This run uses the IHP SG13G2 PDK with a modified .lib file. The gates' delay, capacitance and power values were changed, so the results differ from those of the original IHP SG13G2. The other PDK files (.lef, .gds, wire RC) are unchanged.

==> config.mk <==
export PLATFORM = ihp-sg13g2
export DESIGN_NAME = aes_round_sequencer
export DESIGN_NICKNAME = d
export VERILOG_FILES = /design/src/rtl/aes_round_sequencer.sv
export SDC_FILE = /design/constraint.sdc
export NUM_CORES = 1
export LEC_CHECK = 0
export BUFFER_PORTS_ARGS = -buffer_cell sg13g2_buf_2
export CORE_MARGIN = 25
export CORE_UTILIZATION = 44
export DETAILED_ROUTE_END_ITERATION = 16
export LIB_FILES = /design/modified/sg13g2_stdcell_typ_1p20V_25C.lib
export PLACE_DENSITY = 0.73
export SYNTH_ARGS = -nofsm -noshare
export SYNTH_HDL_FRONTEND = slang
export SYNTH_SLANG_ARGS = --single-unit
==> constraint.sdc <==
create_clock -name clk -period 1.65 [get_ports clk]
set_input_delay 0.165 -clock clk [delete_from_list [all_inputs] [get_ports clk]]
set_output_delay 0.165 -clock clk [all_outputs]
set_load 0.1 [all_outputs]
==> src/rtl/aes_round_sequencer.sv <==
// ============================================================================
//  Module   : aes_round_sequencer
//  Purpose  : Round/byte-slot control FSM for a byte-serial AES-128 encrypt
//             datapath, with round-key handshake and ShiftRows stall watchdog.
//  Revision : 1.0  initial release
// ============================================================================
`default_nettype none

module aes_round_sequencer #(
    parameter int NUM_ROUNDS      = 10,
    parameter int BYTES_PER_BLOCK = 16,
    parameter int SR_TIMEOUT      = 32
) (
    input  logic       clk,
    input  logic       rst,
    input  logic       start_i,
    input  logic       key_ack_i,
    input  logic       sr_ready_i,
    output logic       busy_o,
    output logic       key_req_o,
    output logic       issue_valid_o,
    output logic       sel_input_o,
    output logic [3:0] byte_idx_o,
    output logic [3:0] round_o,
    output logic       mc_bypass_o,
    output logic       done_o,
    output logic       err_o
);

    localparam int         WD_W         = $clog2(SR_TIMEOUT);
    localparam logic [3:0] C_LAST_IDX   = 4'(BYTES_PER_BLOCK - 1);
    localparam logic [3:0] C_LAST_ROUND = 4'(NUM_ROUNDS);
    localparam logic [4:0] C_BEATS      = 5'(BYTES_PER_BLOCK);
    localparam logic [WD_W-1:0] C_WD_LIMIT = WD_W'(SR_TIMEOUT - 1);

    typedef enum logic [2:0] {
        S_IDLE  = 3'd0,
        S_KEY   = 3'd1,
        S_INIT  = 3'd2,
        S_ISSUE = 3'd3,
        S_DRAIN = 3'd4,
        S_DONE  = 3'd5,
        S_ERR   = 3'd6
    } state_t;

    state_t          state_q, state_d;
    logic [3:0]      round_q, round_d;
    logic [3:0]      idx_q,   idx_d;
    logic [4:0]      ret_q,   ret_d;
    logic [WD_W-1:0] wd_q,    wd_d;

    logic w_beat;
    logic w_round_complete;

    always_ff @(posedge clk or posedge rst) begin
        if (rst) begin
            state_q <= S_IDLE;
            round_q <= 4'd0;
            idx_q   <= 4'd0;
            ret_q   <= 5'd0;
            wd_q    <= '0;
        end else begin
            state_q <= state_d;
            round_q <= round_d;
            idx_q   <= idx_d;
            ret_q   <= ret_d;
            wd_q    <= wd_d;
        end
    end

    // Return beats saturate at one block's worth; surplus beats are dropped.
    assign w_beat = sr_ready_i && (ret_q != C_BEATS);

    // A round may already hold all its beats on DRAIN entry; finish it then too.
    assign w_round_complete = (ret_q == C_BEATS) ||
                              (w_beat && (ret_q == (C_BEATS - 5'd1)));

    always_comb begin
        state_d = state_q;
        round_d = round_q;
        idx_d   = idx_q;
        ret_d   = ret_q;
        wd_d    = wd_q;

        case (state_q)
            S_IDLE: begin
                round_d = 4'd0;
                idx_d   = 4'd0;
                ret_d   = 5'd0;
                wd_d    = '0;
                if (start_i) begin
                    state_d = S_KEY;
                end
            end

            S_KEY: begin
                if (key_ack_i) begin
                    idx_d   = 4'd0;
                    ret_d   = 5'd0;
                    state_d = (round_q == 4'd0) ? S_INIT : S_ISSUE;
                end
            end

            S_INIT: begin
                idx_d = idx_q + 4'd1;
                if (idx_q == C_LAST_IDX) begin
                    idx_d   = 4'd0;
                    round_d = 4'd1;
                    state_d = S_KEY;
                end
            end

            S_ISSUE: begin
                idx_d = idx_q + 4'd1;
                if (w_beat) begin
                    ret_d = ret_q + 5'd1;
                end
                if (idx_q == C_LAST_IDX) begin
                    idx_d   = 4'd0;
                    wd_d    = '0;
                    state_d = S_DRAIN;
                end
            end

            S_DRAIN: begin
                if (w_beat) begin
                    ret_d = ret_q + 5'd1;
                end
                wd_d = sr_ready_i ? '0 : (wd_q + WD_W'(1));
                if (w_round_complete) begin
                    if (round_q == C_LAST_ROUND) begin
                        state_d = S_DONE;
                    end else begin
                        round_d = round_q + 4'd1;
                        state_d = S_KEY;
                    end
                end else if (!sr_ready_i && (wd_q == C_WD_LIMIT)) begin
                    state_d = S_ERR;
                end
            end

            S_DONE, S_ERR: begin
                round_d = 4'd0;
                idx_d   = 4'd0;
                ret_d   = 5'd0;
                wd_d    = '0;
                state_d = S_IDLE;
            end

            default: begin
                state_d = S_IDLE;
            end
        endcase
    end

    always_comb begin
        busy_o        = (state_q != S_IDLE);
        key_req_o     = (state_q == S_KEY);
        issue_valid_o = (state_q == S_INIT) || (state_q == S_ISSUE);
        sel_input_o   = (state_q == S_INIT);
        mc_bypass_o   = ((state_q == S_ISSUE) || (state_q == S_DRAIN)) &&
                        (round_q == C_LAST_ROUND);
        done_o        = (state_q == S_DONE);
        err_o         = (state_q == S_ERR);
        byte_idx_o    = idx_q;
        round_o       = round_q;
    end

endmodule

`default_nettype wire

==> ihp-sg13g2_excerpts/config.mk <==
# From ihp-sg13g2/config.mk (excerpt)
# A value set with ?= is a default, which the design's own settings replace.
export DONT_USE_CELLS += \
sg13g2_lgcp_1 \
sg13g2_sighold \
sg13g2_slgcp_1 \
sg13g2_dfrbp_2
export MIN_ROUTING_LAYER    ?= Metal2
export MAX_ROUTING_LAYER    ?= Metal5
==> ihp-sg13g2_excerpts/tech.lef <==
# From ihp-sg13g2/lef/sg13g2_tech.lef (excerpt)
LAYER Metal1
  TYPE ROUTING ;
  DIRECTION HORIZONTAL ;
  PITCH 0.42 ;
  WIDTH 0.16 ;
END Metal1
LAYER Metal2
  TYPE ROUTING ;
  DIRECTION VERTICAL ;
  PITCH 0.48 ;
  WIDTH 0.20 ;
END Metal2
LAYER Metal3
  TYPE ROUTING ;
  DIRECTION HORIZONTAL ;
  PITCH 0.42 ;
  WIDTH 0.20 ;
END Metal3
LAYER Metal4
  TYPE ROUTING ;
  DIRECTION VERTICAL ;
  PITCH 0.48 ;
  WIDTH 0.20 ;
END Metal4
LAYER Metal5
  TYPE ROUTING ;
  DIRECTION HORIZONTAL ;
  PITCH 0.42 ;
  WIDTH 0.20 ;
END Metal5
# From ihp-sg13g2/lef/sg13g2_stdcell.lef (excerpt)
SITE CoreSite
  CLASS CORE ;
  SIZE 0.48 BY 3.78 ;
END CoreSite
==> ihp-sg13g2_excerpts/setRC.tcl <==
# From ihp-sg13g2/setRC.tcl (excerpt)
# Resistance in kohm and capacitance in pF, per um of wire. Final timing uses extracted values instead.
set_layer_rc -layer Metal2 -resistance 2.53519E-03 -capacitance 1.69121E-04
set_layer_rc -layer Metal3 -resistance 1.54329E-03 -capacitance 1.82832E-04
set_layer_rc -layer Metal4 -resistance 6.31424E-04 -capacitance 1.66454E-04
set_layer_rc -layer Metal5 -resistance 6.84051E-04 -capacitance 8.57431E-05
set_wire_rc -signal -resistance 2.07259E-03 -capacitance 1.73072E-04
set_wire_rc -clock -resistance 2.48603E-03 -capacitance 1.44812E-04
==> ihp-sg13g2_excerpts/modified/cells.lib <==
/* Modified .lib (not the original IHP SG13G2 values) */
/* An excerpt, not the whole library; the values are the modified ones that the flow read. Cells:
   for some kinds of gate, the type with the most instances after synthesis of the first run. It
   also covers part of the worst setup path after synthesis of the first run. Some of that path's
   arcs have their delay table, with only the index points near the path's slews and loads. The
   other tables are samples, cut to their first index points. Other cells, attributes and tables are
   omitted. */
/* /design/modified/sg13g2_stdcell_typ_1p20V_25C.lib (modified) */
library (sg13g2_stdcell_typ_1p20V_25C) {
  delay_model : table_lookup;
  capacitive_load_unit (1,pf);
  leakage_power_unit : "1pW";
  time_unit : "1ns";
  voltage_unit : "1V";
  nom_voltage : 1.2;
  power_lut_template (POWER_7x7ds1) {
    variable_1 : input_transition_time;
    variable_2 : total_output_net_capacitance;
  }
  lu_table_template (TIMING_DELAY_7x7ds1) {
    variable_1 : input_net_transition;
    variable_2 : total_output_net_capacitance;
  }
  power_lut_template (passive_POWER_7x1ds1) {
    variable_1 : input_transition_time;
  }
  cell (sg13g2_a21oi_1) {
    area : 9.072;
    cell_leakage_power : 60.6728;
    pin (Y) {
      direction : "output";
      function : "!((A1*A2)+B1)";
      timing () {
        related_pin : "A1";
        timing_sense : negative_unate;
        timing_type : combinational;
        cell_rise (TIMING_DELAY_7x7ds1) {
          index_1 ("0.0186, 0.0966");
          index_2 ("0.001, 0.0234, 0.039");
          values ( \
            "0.0450338, 0.171555, 0.257987", \
            "0.0697419, 0.202716, 0.289554" \
          );
        }
      }
    }
    pin (A1) {
      direction : "input";
      capacitance : 0.00259197;
    }
    pin (A2) {
      direction : "input";
      capacitance : 0.00262256;
    }
    pin (B1) {
      direction : "input";
      capacitance : 0.00247533;
    }
  }
  cell (sg13g2_and2_1) {
    area : 9.072;
    cell_leakage_power : 75.6855;
    pin (X) {
      direction : "output";
      function : "(A*B)";
      timing () {
        related_pin : "A";
        timing_sense : positive_unate;
        timing_type : combinational;
        cell_rise (TIMING_DELAY_7x7ds1) {
          index_1 ("0.0186, 0.0966");
          index_2 ("0.001, 0.0234");
          values ( \
            "0.0450823, 0.0918558", \
            "0.0669713, 0.114407" \
          );
        }
      }
    }
    pin (A) {
      direction : "input";
      capacitance : 0.00269511;
    }
    pin (B) {
      direction : "input";
      capacitance : 0.00268829;
    }
  }
  cell (sg13g2_buf_1) {
    area : 7.2576;
    cell_leakage_power : 57.3648;
    pin (X) {
      direction : "output";
      function : "A";
    }
    pin (A) {
      direction : "input";
      capacitance : 0.00262553;
    }
  }
  cell (sg13g2_buf_2) {
    area : 9.072;
    pin (X) {
      direction : "output";
      function : "A";
      timing () {
        related_pin : "A";
        timing_sense : positive_unate;
        timing_type : combinational;
        cell_rise (TIMING_DELAY_7x7ds1) {
          index_1 ("0.0186, 0.0966");
          index_2 ("0.001, 0.0468");
          values ( \
            "0.0347623, 0.0782452", \
            "0.0579752, 0.102128" \
          );
        }
      }
    }
    pin (A) {
      direction : "input";
      capacitance : 0.00303834;
    }
  }
  cell (sg13g2_dfrbpq_1) {
    area : 48.9888;
    cell_leakage_power : 367.572;
    pin (Q) {
      direction : "output";
      function : "IQ";
      timing () {
        related_pin : "CLK";
        timing_sense : non_unate;
        timing_type : rising_edge;
        cell_rise (TIMING_DELAY_7x7ds1) {
          index_1 ("0.0186, 0.0966");
          index_2 ("0.001, 0.0234");
          values ( \
            "0.165691, 0.234849", \
            "0.205516, 0.275284" \
          );
        }
      }
    }
    pin (CLK) {
      direction : "input";
      capacitance : 0.00301895;
      internal_power () {
        rise_power (passive_POWER_7x1ds1) {
          index_1 ("0.0186, 0.0966");
          values ( \
            "0.0141399, 0.0136454" \
          );
        }
      }
    }
    pin (D) {
      direction : "input";
      capacitance : 0.00154739;
    }
    pin (RESET_B) {
      direction : "input";
      capacitance : 0.00554446;
    }
    ff (IQ,IQN) {
      clear : "RESET_B'";
      clocked_on : "CLK";
      next_state : "D";
    }
  }
  cell (sg13g2_inv_1) {
    area : 5.4432;
    cell_leakage_power : 40.9521;
    pin (Y) {
      direction : "output";
      function : "!(A)";
      timing () {
        related_pin : "A";
        timing_sense : negative_unate;
        timing_type : combinational;
        cell_rise (TIMING_DELAY_7x7ds1) {
          index_1 ("0.0186, 0.0966");
          index_2 ("0.001, 0.0234, 0.039");
          values ( \
            "0.0211816, 0.0874438, 0.131981", \
            "0.0410284, 0.1312, 0.177512" \
          );
        }
      }
    }
    pin (A) {
      direction : "input";
      capacitance : 0.00272408;
    }
  }
  cell (sg13g2_mux2_1) {
    area : 18.144;
    cell_leakage_power : 187.218;
    pin (X) {
      direction : "output";
      function : "(!S*A0)+(S*A1)";
      timing () {
        related_pin : "A0";
        timing_sense : positive_unate;
        timing_type : combinational;
        cell_rise (TIMING_DELAY_7x7ds1) {
          index_1 ("0.0186, 0.0966, 0.174");
          index_2 ("0.001, 0.0234");
          values ( \
            "0.0769849, 0.1458", \
            "0.111591, 0.18073", \
            "0.13514, 0.20515" \
          );
        }
      }
    }
    pin (A0) {
      direction : "input";
      capacitance : 0.00319763;
    }
    pin (A1) {
      direction : "input";
      capacitance : 0.0033173;
    }
    pin (S) {
      direction : "input";
      capacitance : 0.00580786;
    }
  }
  cell (sg13g2_nand2_1) {
    area : 7.2576;
    cell_leakage_power : 80.4331;
    pin (Y) {
      direction : "output";
      function : "!(A*B)";
      timing () {
        related_pin : "A";
        timing_sense : negative_unate;
        timing_type : combinational;
        cell_rise (TIMING_DELAY_7x7ds1) {
          index_1 ("0.0186, 0.0966");
          index_2 ("0.001, 0.0234");
          values ( \
            "0.0145395, 0.0555906", \
            "0.0279716, 0.0828883" \
          );
        }
      }
    }
    pin (A) {
      direction : "input";
      capacitance : 0.00349198;
    }
    pin (B) {
      direction : "input";
      capacitance : 0.00360353;
    }
  }
  cell (sg13g2_nor2_1) {
    area : 7.2576;
    cell_leakage_power : 77.9481;
    pin (Y) {
      direction : "output";
      function : "!(A+B)";
      internal_power () {
        related_pin : "B";
        rise_power (POWER_7x7ds1) {
          index_1 ("0.0186, 0.0966");
          index_2 ("0.001, 0.0234, 0.039");
          values ( \
            "0.00399348, 0.00474041, 0.0047449", \
            "0.00384434, 0.00428758, 0.00435108" \
          );
        }
      }
    }
    pin (A) {
      direction : "input";
      capacitance : 0.00398329;
    }
    pin (B) {
      direction : "input";
      capacitance : 0.00382397;
    }
  }
  cell (sg13g2_nor2b_1) {
    area : 9.072;
    pin (Y) {
      direction : "output";
      function : "!(A+!B_N)";
      timing () {
        related_pin : "B_N";
        timing_sense : positive_unate;
        timing_type : combinational;
        cell_rise (TIMING_DELAY_7x7ds1) {
          index_1 ("0.174, 0.3294, 0.6408");
          index_2 ("0.0648, 0.108");
          values ( \
            "0.298434, 0.447655", \
            "0.317459, 0.466552", \
            "0.344458, 0.493671" \
          );
        }
      }
    }
    pin (A) {
      direction : "input";
      capacitance : 0.00382976;
    }
    pin (B_N) {
      direction : "input";
      capacitance : 0.00296837;
    }
  }
  cell (sg13g2_nor2b_2) {
    area : 12.7008;
    pin (Y) {
      direction : "output";
      function : "!(A+!B_N)";
      timing () {
        related_pin : "B_N";
        timing_sense : positive_unate;
        timing_type : combinational;
        cell_rise (TIMING_DELAY_7x7ds1) {
          index_1 ("0.0186, 0.0966");
          index_2 ("0.0468, 0.078, 0.1296, 0.216");
          values ( \
            "0.128389, 0.182268, 0.271376, 0.420217", \
            "0.151276, 0.205326, 0.294544, 0.44365" \
          );
        }
      }
    }
    pin (A) {
      direction : "input";
      capacitance : 0.00742986;
    }
    pin (B_N) {
      direction : "input";
      capacitance : 0.00351142;
    }
  }
  cell (sg13g2_nor4_1) {
    area : 10.8864;
    pin (Y) {
      direction : "output";
      function : "!(A+B+C+D)";
      timing () {
        related_pin : "A";
        timing_sense : negative_unate;
        timing_type : combinational;
        cell_rise (TIMING_DELAY_7x7ds1) {
          index_1 ("0.0186, 0.0966");
          index_2 ("0.001, 0.0234");
          values ( \
            "0.069522, 0.229561", \
            "0.0846966, 0.245204" \
          );
        }
      }
      timing () {
        related_pin : "B";
        timing_sense : negative_unate;
        timing_type : combinational;
        cell_fall (TIMING_DELAY_7x7ds1) {
          index_1 ("0.3294, 0.6408");
          index_2 ("0.001, 0.0234");
          values ( \
            "0.0655098, 0.134528", \
            "0.0868962, 0.184018" \
          );
        }
      }
    }
    pin (A) {
      direction : "input";
      capacitance : 0.00391264;
    }
    pin (B) {
      direction : "input";
      capacitance : 0.00393393;
    }
    pin (C) {
      direction : "input";
      capacitance : 0.00389375;
    }
    pin (D) {
      direction : "input";
      capacitance : 0.00371069;
    }
  }
  cell (sg13g2_o21ai_1) {
    area : 9.072;
    cell_leakage_power : 92.4472;
    pin (Y) {
      direction : "output";
      function : "!((A1+A2)*B1)";
      timing () {
        related_pin : "A1";
        timing_sense : negative_unate;
        timing_type : combinational;
        cell_rise (TIMING_DELAY_7x7ds1) {
          index_1 ("0.0186, 0.0966, 0.174");
          index_2 ("0.001, 0.0234, 0.039");
          values ( \
            "0.0528048, 0.176665, 0.261477", \
            "0.0753252, 0.202265, 0.287301", \
            "0.0899684, 0.224174, 0.309521" \
          );
        }
      }
      internal_power () {
        related_pin : "B1";
        rise_power (POWER_7x7ds1) {
          index_1 ("0.0186, 0.0966");
          index_2 ("0.001, 0.0234");
          values ( \
            "0.00264099, 0.00344187", \
            "0.00240182, 0.0030738" \
          );
        }
      }
    }
    pin (A1) {
      direction : "input";
      capacitance : 0.0032704;
    }
    pin (A2) {
      direction : "input";
      capacitance : 0.00324038;
    }
    pin (B1) {
      direction : "input";
      capacitance : 0.00311334;
    }
  }
  cell (sg13g2_or3_1) {
    area : 12.7008;
    cell_leakage_power : 107.292;
    pin (X) {
      direction : "output";
      function : "(A+B+C)";
      timing () {
        related_pin : "A";
        timing_sense : positive_unate;
        timing_type : combinational;
        cell_rise (TIMING_DELAY_7x7ds1) {
          index_1 ("0.0186, 0.0966, 0.174");
          index_2 ("0.001, 0.0234");
          values ( \
            "0.0522907, 0.10708", \
            "0.085408, 0.140516", \
            "0.107924, 0.163916" \
          );
        }
      }
    }
    pin (A) {
      direction : "input";
      capacitance : 0.0033725;
    }
    pin (B) {
      direction : "input";
      capacitance : 0.00328592;
    }
    pin (C) {
      direction : "input";
      capacitance : 0.003124;
    }
  }
}
The following results are with the modified .lib, not the original.
* Yosys cells after proc, flatten, opt, wreduce, memory -nomap -nowiden *
Cells that the tools add are included.

word-level totals
  memories = 0
  bits in read-only memories = 0
  bits in registers = 21
  word-level logic and storage cells = 74
  bits in writable memories = 0
  latch bits = 0
  input port bits = 5
  output and inout port bits = 15

cells by class
  reduce and logical (&&, ||, !) cells = 23
  shift operators = 0
  bitwise operators = 0
  add/subtract/negate cells = 4
  $lt $le $gt $ge = 0
  multiplexer cells = 22
  $mul = 0
  eq/ne operators = 20
  div/mod/pow operators = 0

operator list
  cell                   count
  $pmux W5 S3            2
  $pmux W4 S3            2
  $mux W3                7
  $mux W4                5
  $mux W5                4
  $pmux W3 S5            1
  $reduce_bool A3 Y1     5
  $add A5 B1 Y5 const B  2
  $eq A5 B5 Y1 const B   2
  $ne A2 B2 Y1 const B   5
  $eq A3 B3 Y1 const B   3
  $add A4 B1 Y4 const B  2
  $eq A4 B4 Y1 const B   2
  $eq A3 B2 Y1 const B   2
  $eq A5 B4 Y1 const B   1
  $ne A5 B5 Y1 const B   1
  $reduce_and A5 Y1      1
  $logic_and A1 B1 Y1    4
  $logic_not A4 Y1       1
  $ne A2 B1 Y1 const B   2
  $reduce_and A2 Y1      2
  $reduce_and A4 Y1      1
  $reduce_or A2 Y1       2
  $eq A3 B1 Y1 const B   1
  7 further kinds        9

* Depth between registers and ports, before layout *
Gate-level depths: netlist of the first run.

  depth in word-level cells = 6
  mapped depth = 7
  mapped depth without buffers = 5

* Least setup slack after synthesis of the first run *
No wires, ideal clock.

  path type = register to register
  from = reg state_q[1]
  to = reg round_q[0], in the netlist round_o[0]
  data required time = 1515 ps
  setup slack = 388 ps
  setup time = 135 ps
  path buffers = 1
  clock period less this slack = 1262 ps
  cell stages (with the launch flop) = 6
  arrival time = 1127 ps
  cells stage by stage = dfrbpq_1 buf_2 nor2b_2 nor2b_1 nor4_1 nor4_1

on the way
  elaborated cells on any way between the ends = 12
  classes of those cells = 7 x eq/ne; 1 x mux; 4 x reduce/logical

RTL lines
  item                                                                        RTL line  text
  start: declaration                                                          46        state_t state_q, state_d;
  start signal: assignment                                                    63        state_q <= state_d;
  $eq A3 B2 Y1 (*)                                                            -
  via sel_input_o                                                             22        output logic sel_input_o,
  $ne A2 B1 Y1 (no source line) / $reduce_bool A3 Y1 (equally long branches)  -
  $reduce_and A4 Y1 (no source line)                                          -
  end signal: assignment                                                      64        round_q <= round_d;
  end: declaration                                                            47        logic [3:0] round_q, round_d;

The timed path passes the listed nets; every way through them passes the cells marked *.
A chain may end at the register's enable or synchronous reset.

* Final worst setup path of the first run *
  from = reg state_q[0]
  to = out mc_bypass_o

on the way
  cells in the longest elaborated chain, start to end = 3
  elaborated cells on any way between the ends = 4
  classes of those cells = 2 x eq/ne; 2 x reduce/logical

RTL lines
  item                                                 RTL line  text
  $eq A3 B2 Y1 / $eq A3 B3 Y1 (equally long branches)  161       mc_bypass_o = ((state_q == S_ISSUE) || (state_q == S_DRAIN)) &&
  $logic_or A1 B1 Y1 (*)                               161
  $logic_and A1 B1 Y1 (*)                              161
  end: declaration                                     25        output logic mc_bypass_o,

Every way passes the cells marked *; elsewhere a longest branch is shown, timed or not.

* Cells and area after synthesis of the first run, for the excerpt's cell types *
instances and area
  cell type         count  area (µm²)
  dfrbpq_1          21     1028.8
  nor2_1            21     152.4
  o21ai_1           20     181.4
  nand2_1           15     108.9
  a21oi_1           13     117.9
  inv_1             10     54.4
  and2_1            8      72.6
  nor4_1            5      54.4
  buf_1             4      29.0
  mux2_1            3      54.4
  nor2b_2           3      38.1
  nor2b_1           3      27.2
  or3_1             2      25.4
  buf_2             2      18.1
  other types (16)  51     576.8
  total             181    2540.0

* Worst setup path after synthesis of the first run, arc by arc *
No wires, ideal clock.

start of the path
  path type = register to register
  clock arrival at the launching flip-flop = 0.0000 ns

arcs
  cell type  arc       transitions   input slew (ns)  fanout  output load (pF)  cell delay (ns)
  dfrbpq_1   CLK -> Q  rise -> rise  0.0000           1       0.0031            0.1626
  buf_2      A -> X    rise -> rise  0.0267           8       0.0299            0.0647
  nor2b_2    B_N -> Y  rise -> rise  0.0443           7       0.1203            0.2629
  nor2b_1    B_N -> Y  rise -> rise  0.3012           3       0.1079            0.4627
  nor4_1     B -> Y    rise -> fall  0.5320           1       0.0040            0.0910
  nor4_1     A -> Y    fall -> rise  0.0679           1       0.0015            0.0829

end of the path
  arrival time = 1.1268 ns
  data required time = 1.5151 ns
  setup slack = 0.3883 ns

The following results are with the modified .lib, not the original.
==> results of run 1 <==
## worst paths after layout
kind                                                start                   endpoint  cells after the start
worst max register to register     state_q[0]$_DFFE_PP0P_       ret_q[4]$_DFFE_PP0P_                      6
min in group asynchronous                             rst       ret_q[4]$_DFFE_PP0P_                      2
worst min register to register  byte_idx_o[3]$_DFFE_PP0P_  byte_idx_o[3]$_DFFE_PP0P_                      1
worst min-delay path                           sr_ready_i        wd_q[1]$_DFFE_PP0P_                      4
max in group asynchronous                             rst     round_o[2]$_DFFE_PP0P_                      3
worst max-delay path               state_q[0]$_DFFE_PP0P_                mc_bypass_o                      5
## critical path, cell delays in order, from the launching register on
cell	delay (ns)
dfrbpq_1	0.25
buf_1	0.12
nor2b_2	0.13
a22oi_1	0.20
nor2_1	0.07
buf_2	0.13
## cells by family after synthesis
kind of cell / share of synthesized area, %
buf+inv: 4.286
flops: 40.50
compound gates: 20.28
simple gates: 32.00
mux: 2.929
## registers in the layout (all words and copies together), names as in the netlist
name        flops
wd_q            5
byte_idx_o      4
ret_q           5
round_o         4
state_q         3
## stage by stage
step	cells	setup WS [ns]	cell area, µm²	power [W]	utilization (%)
2_1_floorplan	181	0.3883	2540	0.002412	-
3_3_place_gp	203	0.6247	2731	0.002629	50.45
3_5_place_dp	203	0.5934	2731	0.002661	50.45
4_1_cts	211	0.4777	2830	0.002970	52.30
5_1_grt	211	0.4120	2830	0.003106	52.30
6_report	211	0.4735	2830	0.002962	52.30
## cells in the mapped netlist (all sizes together) (3+ instances only)
| library cell | instances | area share [%] |
|---|---|---|
| a21o | 7 | 3.5 |
| a21oi | 15 | 5.8 |
| a221oi | 3 | 1.7 |
| a22oi | 5 | 2.1 |
| and2 | 8 | 2.9 |
| buf | 6 | 1.9 |
| dfrbpq | 21 | 41 |
| inv | 11 | 2.4 |
| mux2 | 4 | 2.9 |
| nand2 | 16 | 4.7 |
| nand2b | 3 | 1.1 |
| nand3 | 9 | 3.2 |
| nand3b | 4 | 2.0 |
| nand4 | 5 | 2.1 |
| nor2 | 21 | 6.0 |
| nor2b | 6 | 2.6 |
| nor3 | 5 | 1.8 |
| nor4 | 5 | 2.1 |
| o21ai | 20 | 7.1 |
## routing by layer
metal	up-vias	track usage [%]	part of all wire, %
Metal1	722	-	-
Metal2	652	11.89	54
Metal3	42	7.124	43
Metal4	0	0	3.0
Metal5	-	0	0
## report_power, final
group | total, W | switching (W) | internal, W
Combinational | 0.00147 | 0.000881 | 0.000587
Clock | 0.000291 | 0.000123 | 0.000167
Sequential | 0.00120 | 0.000106 | 0.00110
Total | 0.00296 | 0.00111 | 0.00185
## area by class of cell
| type | count | area (µm²) |
|---|---|---|
| Inverter | 11 | 61.69 |
| Sequential cell | 21 | 1029 |
| Fill cell | 320 | 2582 |
| Clock buffer | 8 | 99.79 |
| Multi-Input combinational cell | 143 | 1403 |
| Timing Repair Buffer | 28 | 237.7 |
==> flow_summary.json, run 1 <==
{
  "outcome": "finished clean",
  "numClockSinks": 21,
  "grt_pass1_vias": 1383,
  "clk_latency_ns": 0.12,
  "clk_path_buf_depth": 2,
  "gp_congestion": 0.4739,
  "max_freq_mhz": 850.0,
  "cts_post_setup_buffers_inserted": 0,
  "cts_hold_buf": 0,
  "rsz0062_at_grt": "no",
  "drv_fanout": 0,
  "grt_overflow": 0,
  "diodes": 0,
  "worstPathRequired_ns": 1.48,
  "dr.pass1.iters": 4,
  "rrSetupSlack_ns": 0.56,
  "initial_core_util_pct": 46.93,
  "crit_path_end_kind": "primary output",
  "arrival_ns": 1.01,
  "worst_pin_slew_ns": 0.2680,
  "core_area_um2": 5412,
  "wl_metal4_um": 150,
  "syn_inst": 181,
  "grt_use_total_pct": 4.617,
  "drt_iter0_markers": 93,
  "synth-seq-cells": 21,
  "ios": 20,
  "fin_nets": 215,
  "ys_seq_area_share_pct": 40.50,
  "cts_tree": "built",
  "cts_buffers": 5,
  "finClkSkew_ns": 0.003504,
  "cts.clk_slew.worst_paths_ns": 0.03,
  "post-route-period-util_pct": 71.30,
  "tns_ns": 0,
  "start_kind": "flip-flop",
  "wirelength_metal2_um": 2719,
  "io_buffer_count": 19,
  "grt_pass1_wl_um": 8330,
  "syn-cell-area_um2": 2540,
  "relSlewSlack_pct": 89.31,
  "setup_viol": 0,
  "wirelength_um": 5075,
  "synth_ff_type": "dfrbpq_1",
  "die_y_um": 126.0,
  "syn-mean-instance-area_um2": 14.03,
  "worstSetupPathType": "reg -> out",
  "synth_cell_types": 30,
  "die_w_um": 126.0,
  "cap_violations": 0,
  "clock-root-buffer": "buf_4",
  "yosys_warnings": 1,
  "grt_max_degree": 9,
  "p_leak_nw": 147.6,
  "vdd_ir_drop_max_mv": 10.94,
  "num_rows": 19,
  "wl_per_cell_um": 24.05,
  "final_cell_mix": "22 x buf_2, 21 x nor2_1, 21 x dfrbpq_1, 20 x o21ai_1, 15 x nand2_1",
  "routed-wl-metal3_um": 2204,
  "vias": 1416,
  "powerDensity_nw_per_um2": 1046,
  "tap_cells": 0,
  "die_area_um2": 15870,
  "cts_max_level": 2,
  "vias_per_cell": 6.711,
  "ant_nets": 0,
  "drive_above_1_share_pct": 17.06,
  "hold_path.class": "in -> reg",
  "layout-area-overhead-vs-synth_pct": 11.43,
  "hold_viol": 0,
  "layout_commonest_cell": "buf_2",
  "antenna_found_initial": 0,
  "slew_viol_final": 0,
  "cp_max_fo": 8,
  "postCtsResizedCells": 0,
  "post-route-min-period_ns": 1.177,
  "dpl.hpwl_um": 3874,
  "syn-num-nets": 186,
  "drc": 0,
  "whs_ns": 0.2454
}
No activity file was read; power rests on OpenSTA's default activity.
==> run 2, diff against run 1 <==
==> constraint.sdc (replaced) <==
create_clock -name clk -period 1.2 [get_ports clk]
set_input_delay 0.12 -clock clk [delete_from_list [all_inputs] [get_ports clk]]
set_output_delay 0.12 -clock clk [all_outputs]
set_load 0.1 [all_outputs]
The following results are with the modified .lib, not the original.
==> flow_summary.json, run 2 (synthesized netlist as in run 1, its figures left out) <==
{
  "clk_path_buf_depth": 2,
  "vias": 1451,
  "cp_max_fo": 8,
  "whs_ns": 0.2137,
  "dr.pass1.iters": 4,
  "diodes": 0,
  "critical_path.cell_chain": "nor2b_2 > a22oi_1 > nor2_1 > buf_2",
  "fin_nets": 217,
  "setup_viol": 0,
  "cp_slowest_stage_delay_ns": 0.26,
  "relSlewSlack_pct": 88.93,
  "fillers": 327,
  "cts_hold_buf": 0,
  "post-route-period-util_pct": 86.99,
  "final_cell_mix": "23 x buf_2, 21 x nor2_1, 21 x dfrbpq_1, 20 x o21ai_1, 15 x nand2_1",
  "placed_cells": 205,
  "layout-area-overhead-vs-synth_pct": 12.21,
  "reg.largest.list": "ret_q: 5 flops, wd_q: 5 flops",
  "drc": 0,
  "critPathBufInv": 1,
  "powerDensity_nw_per_um2": 1449,
  "antenna_found_initial": 0,
  "register_area_um2": 1029,
  "grt_max_degree": 9,
  "dpl.hpwl_um": 4105,
  "gp_congestion": 0.4769,
  "worstPathRequired_ns": 1.08,
  "clk_latency_ns": 0.12,
  "tns_ns": 0,
  "worst_pin_slew_ns": 0.2776,
  "cts.clk_slew.worst_paths_ns": 0.03,
  "pre_cts_slack_ns": 0.2106,
  "clock-root-buffer": "buf_4",
  "cts_tree": "built",
  "initial_core_util_pct": 46.93,
  "ant_nets": 0,
  "die_area_um2": 15870,
  "drive_above_1_share_pct": 17.84,
  "critPathTopFamily": "flip-flops",
  "worstSetupPathType": "reg -> out",
  "core_area_um2": 5412,
  "ios": 20,
  "tap_cells": 0,
  "io_buffer_count": 19,
  "grt_overflow": 0,
  "hold_path.class": "in -> reg",
  "slew_viol_final": 0,
  "outcome": "finished clean",
  "die_y_um": 126.0,
  "postCtsResizedCells": 0,
  "grt_pass1_vias": 1408,
  "drv_fanout": 0,
  "arrival_ns": 0.92,
  "hold_viol": 0,
  "multiInputGateArea_um2": 1406,
  "num_rows": 19,
  "finClkSkew_ns": 0.002472,
  "grt_use_total_pct": 4.668,
  "cts_max_level": 2,
  "cap_violations": 0,
  "final_area_um2": 2850,
  "numClockSinks": 21,
  "crit_path_end_kind": "primary output",
  "dpl-instance-area_um2": 2751,
  "p_leak_nw": 144.3,
  "wirelength_um": 5303,
  "post-route-min-period_ns": 1.044,
  "routed-wl-metal3_um": 2390,
  "wl_metal4_um": 201,
  "cts_post_setup_buffers_inserted": 0,
  "die_w_um": 126.0,
  "vdd_ir_drop_max_mv": 11.99,
  "cts_buffers": 5,
  "wl_per_cell_um": 24.90,
  "drt_iter0_markers": 102,
  "setup_slack_ns": 0.1561,
  "cp_slowest_cell": "dfrbpq_1",
  "layout_commonest_cell": "buf_2",
  "wirelength_metal2_um": 2710,
  "rsz0062_at_grt": "no",
  "rrSetupSlack_ns": 0.17,
  "grt_pass1_wl_um": 8560,
  "vias_per_cell": 6.812,
  "max_freq_mhz": 958.0,
  "start_kind": "flip-flop",
  "fin_cells": 213
}
-- run 2: per-layer routing --
layer | track usage (%) | part of all wire (%) | vias up
Metal5 | 0 | 0 | -
Metal4 | 0.1465 | 3.8 | 0
Metal3 | 7.349 | 45 | 49
Metal2 | 11.69 | 51 | 675
Metal1 | - | - | 727
-- run 2: where the power goes --
group	internal [W]	switching, W
combinational	0.000832	0.00124
clock	0.000230	0.000178
sequential	0.00151	0.000145
-- run 2: worst paths after layout --
path,start,end,cells after the start
min,sr_ready_i,wd_q[1]$_DFFE_PP0P_,4
max,state_q[0]$_DFFE_PP0P_,mc_bypass_o,4
min in group asynchronous,rst,round_o[3]$_DFFE_PP0P_,3
max in group asynchronous,rst,ret_q[0]$_DFFE_PP0P_,4
max reg2reg,state_q[1]$_DFFE_PP0P_,ret_q[2]$_DFFE_PP0P_,5
min reg2reg,wd_q[3]$_DFFE_PP0P_,wd_q[3]$_DFFE_PP0P_,2
-- run 2: tightest hold or removal path: cells and delay by family --
family,cells,cell delay (ns)
AO/OA/AOI/OAI,1,0.04
buffers and inverters,1,0.06
AND/OR/NAND/NOR,2,0.07
-- run 2: layout make-up --
class / count / share of cell area (%)
inverters: 11 / 2.164
repair buffers: 30 / 8.912
flip-flops and latches: 21 / 36.09
multi-input cells: 143 / 49.33
clock buffers: 8 / 3.501
-- run 2: through the flow --
| step | utilization, % | total power, W |
|---|---|---|
| after global routing | 52.67 | 0.004312 |
| after CTS | 52.67 | 0.004122 |
| after global placement | 50.82 | 0.003661 |
| final | 52.67 | 0.004130 |
| after floorplan | - | 0.003333 |
| after detailed placement | 50.82 | 0.003706 |
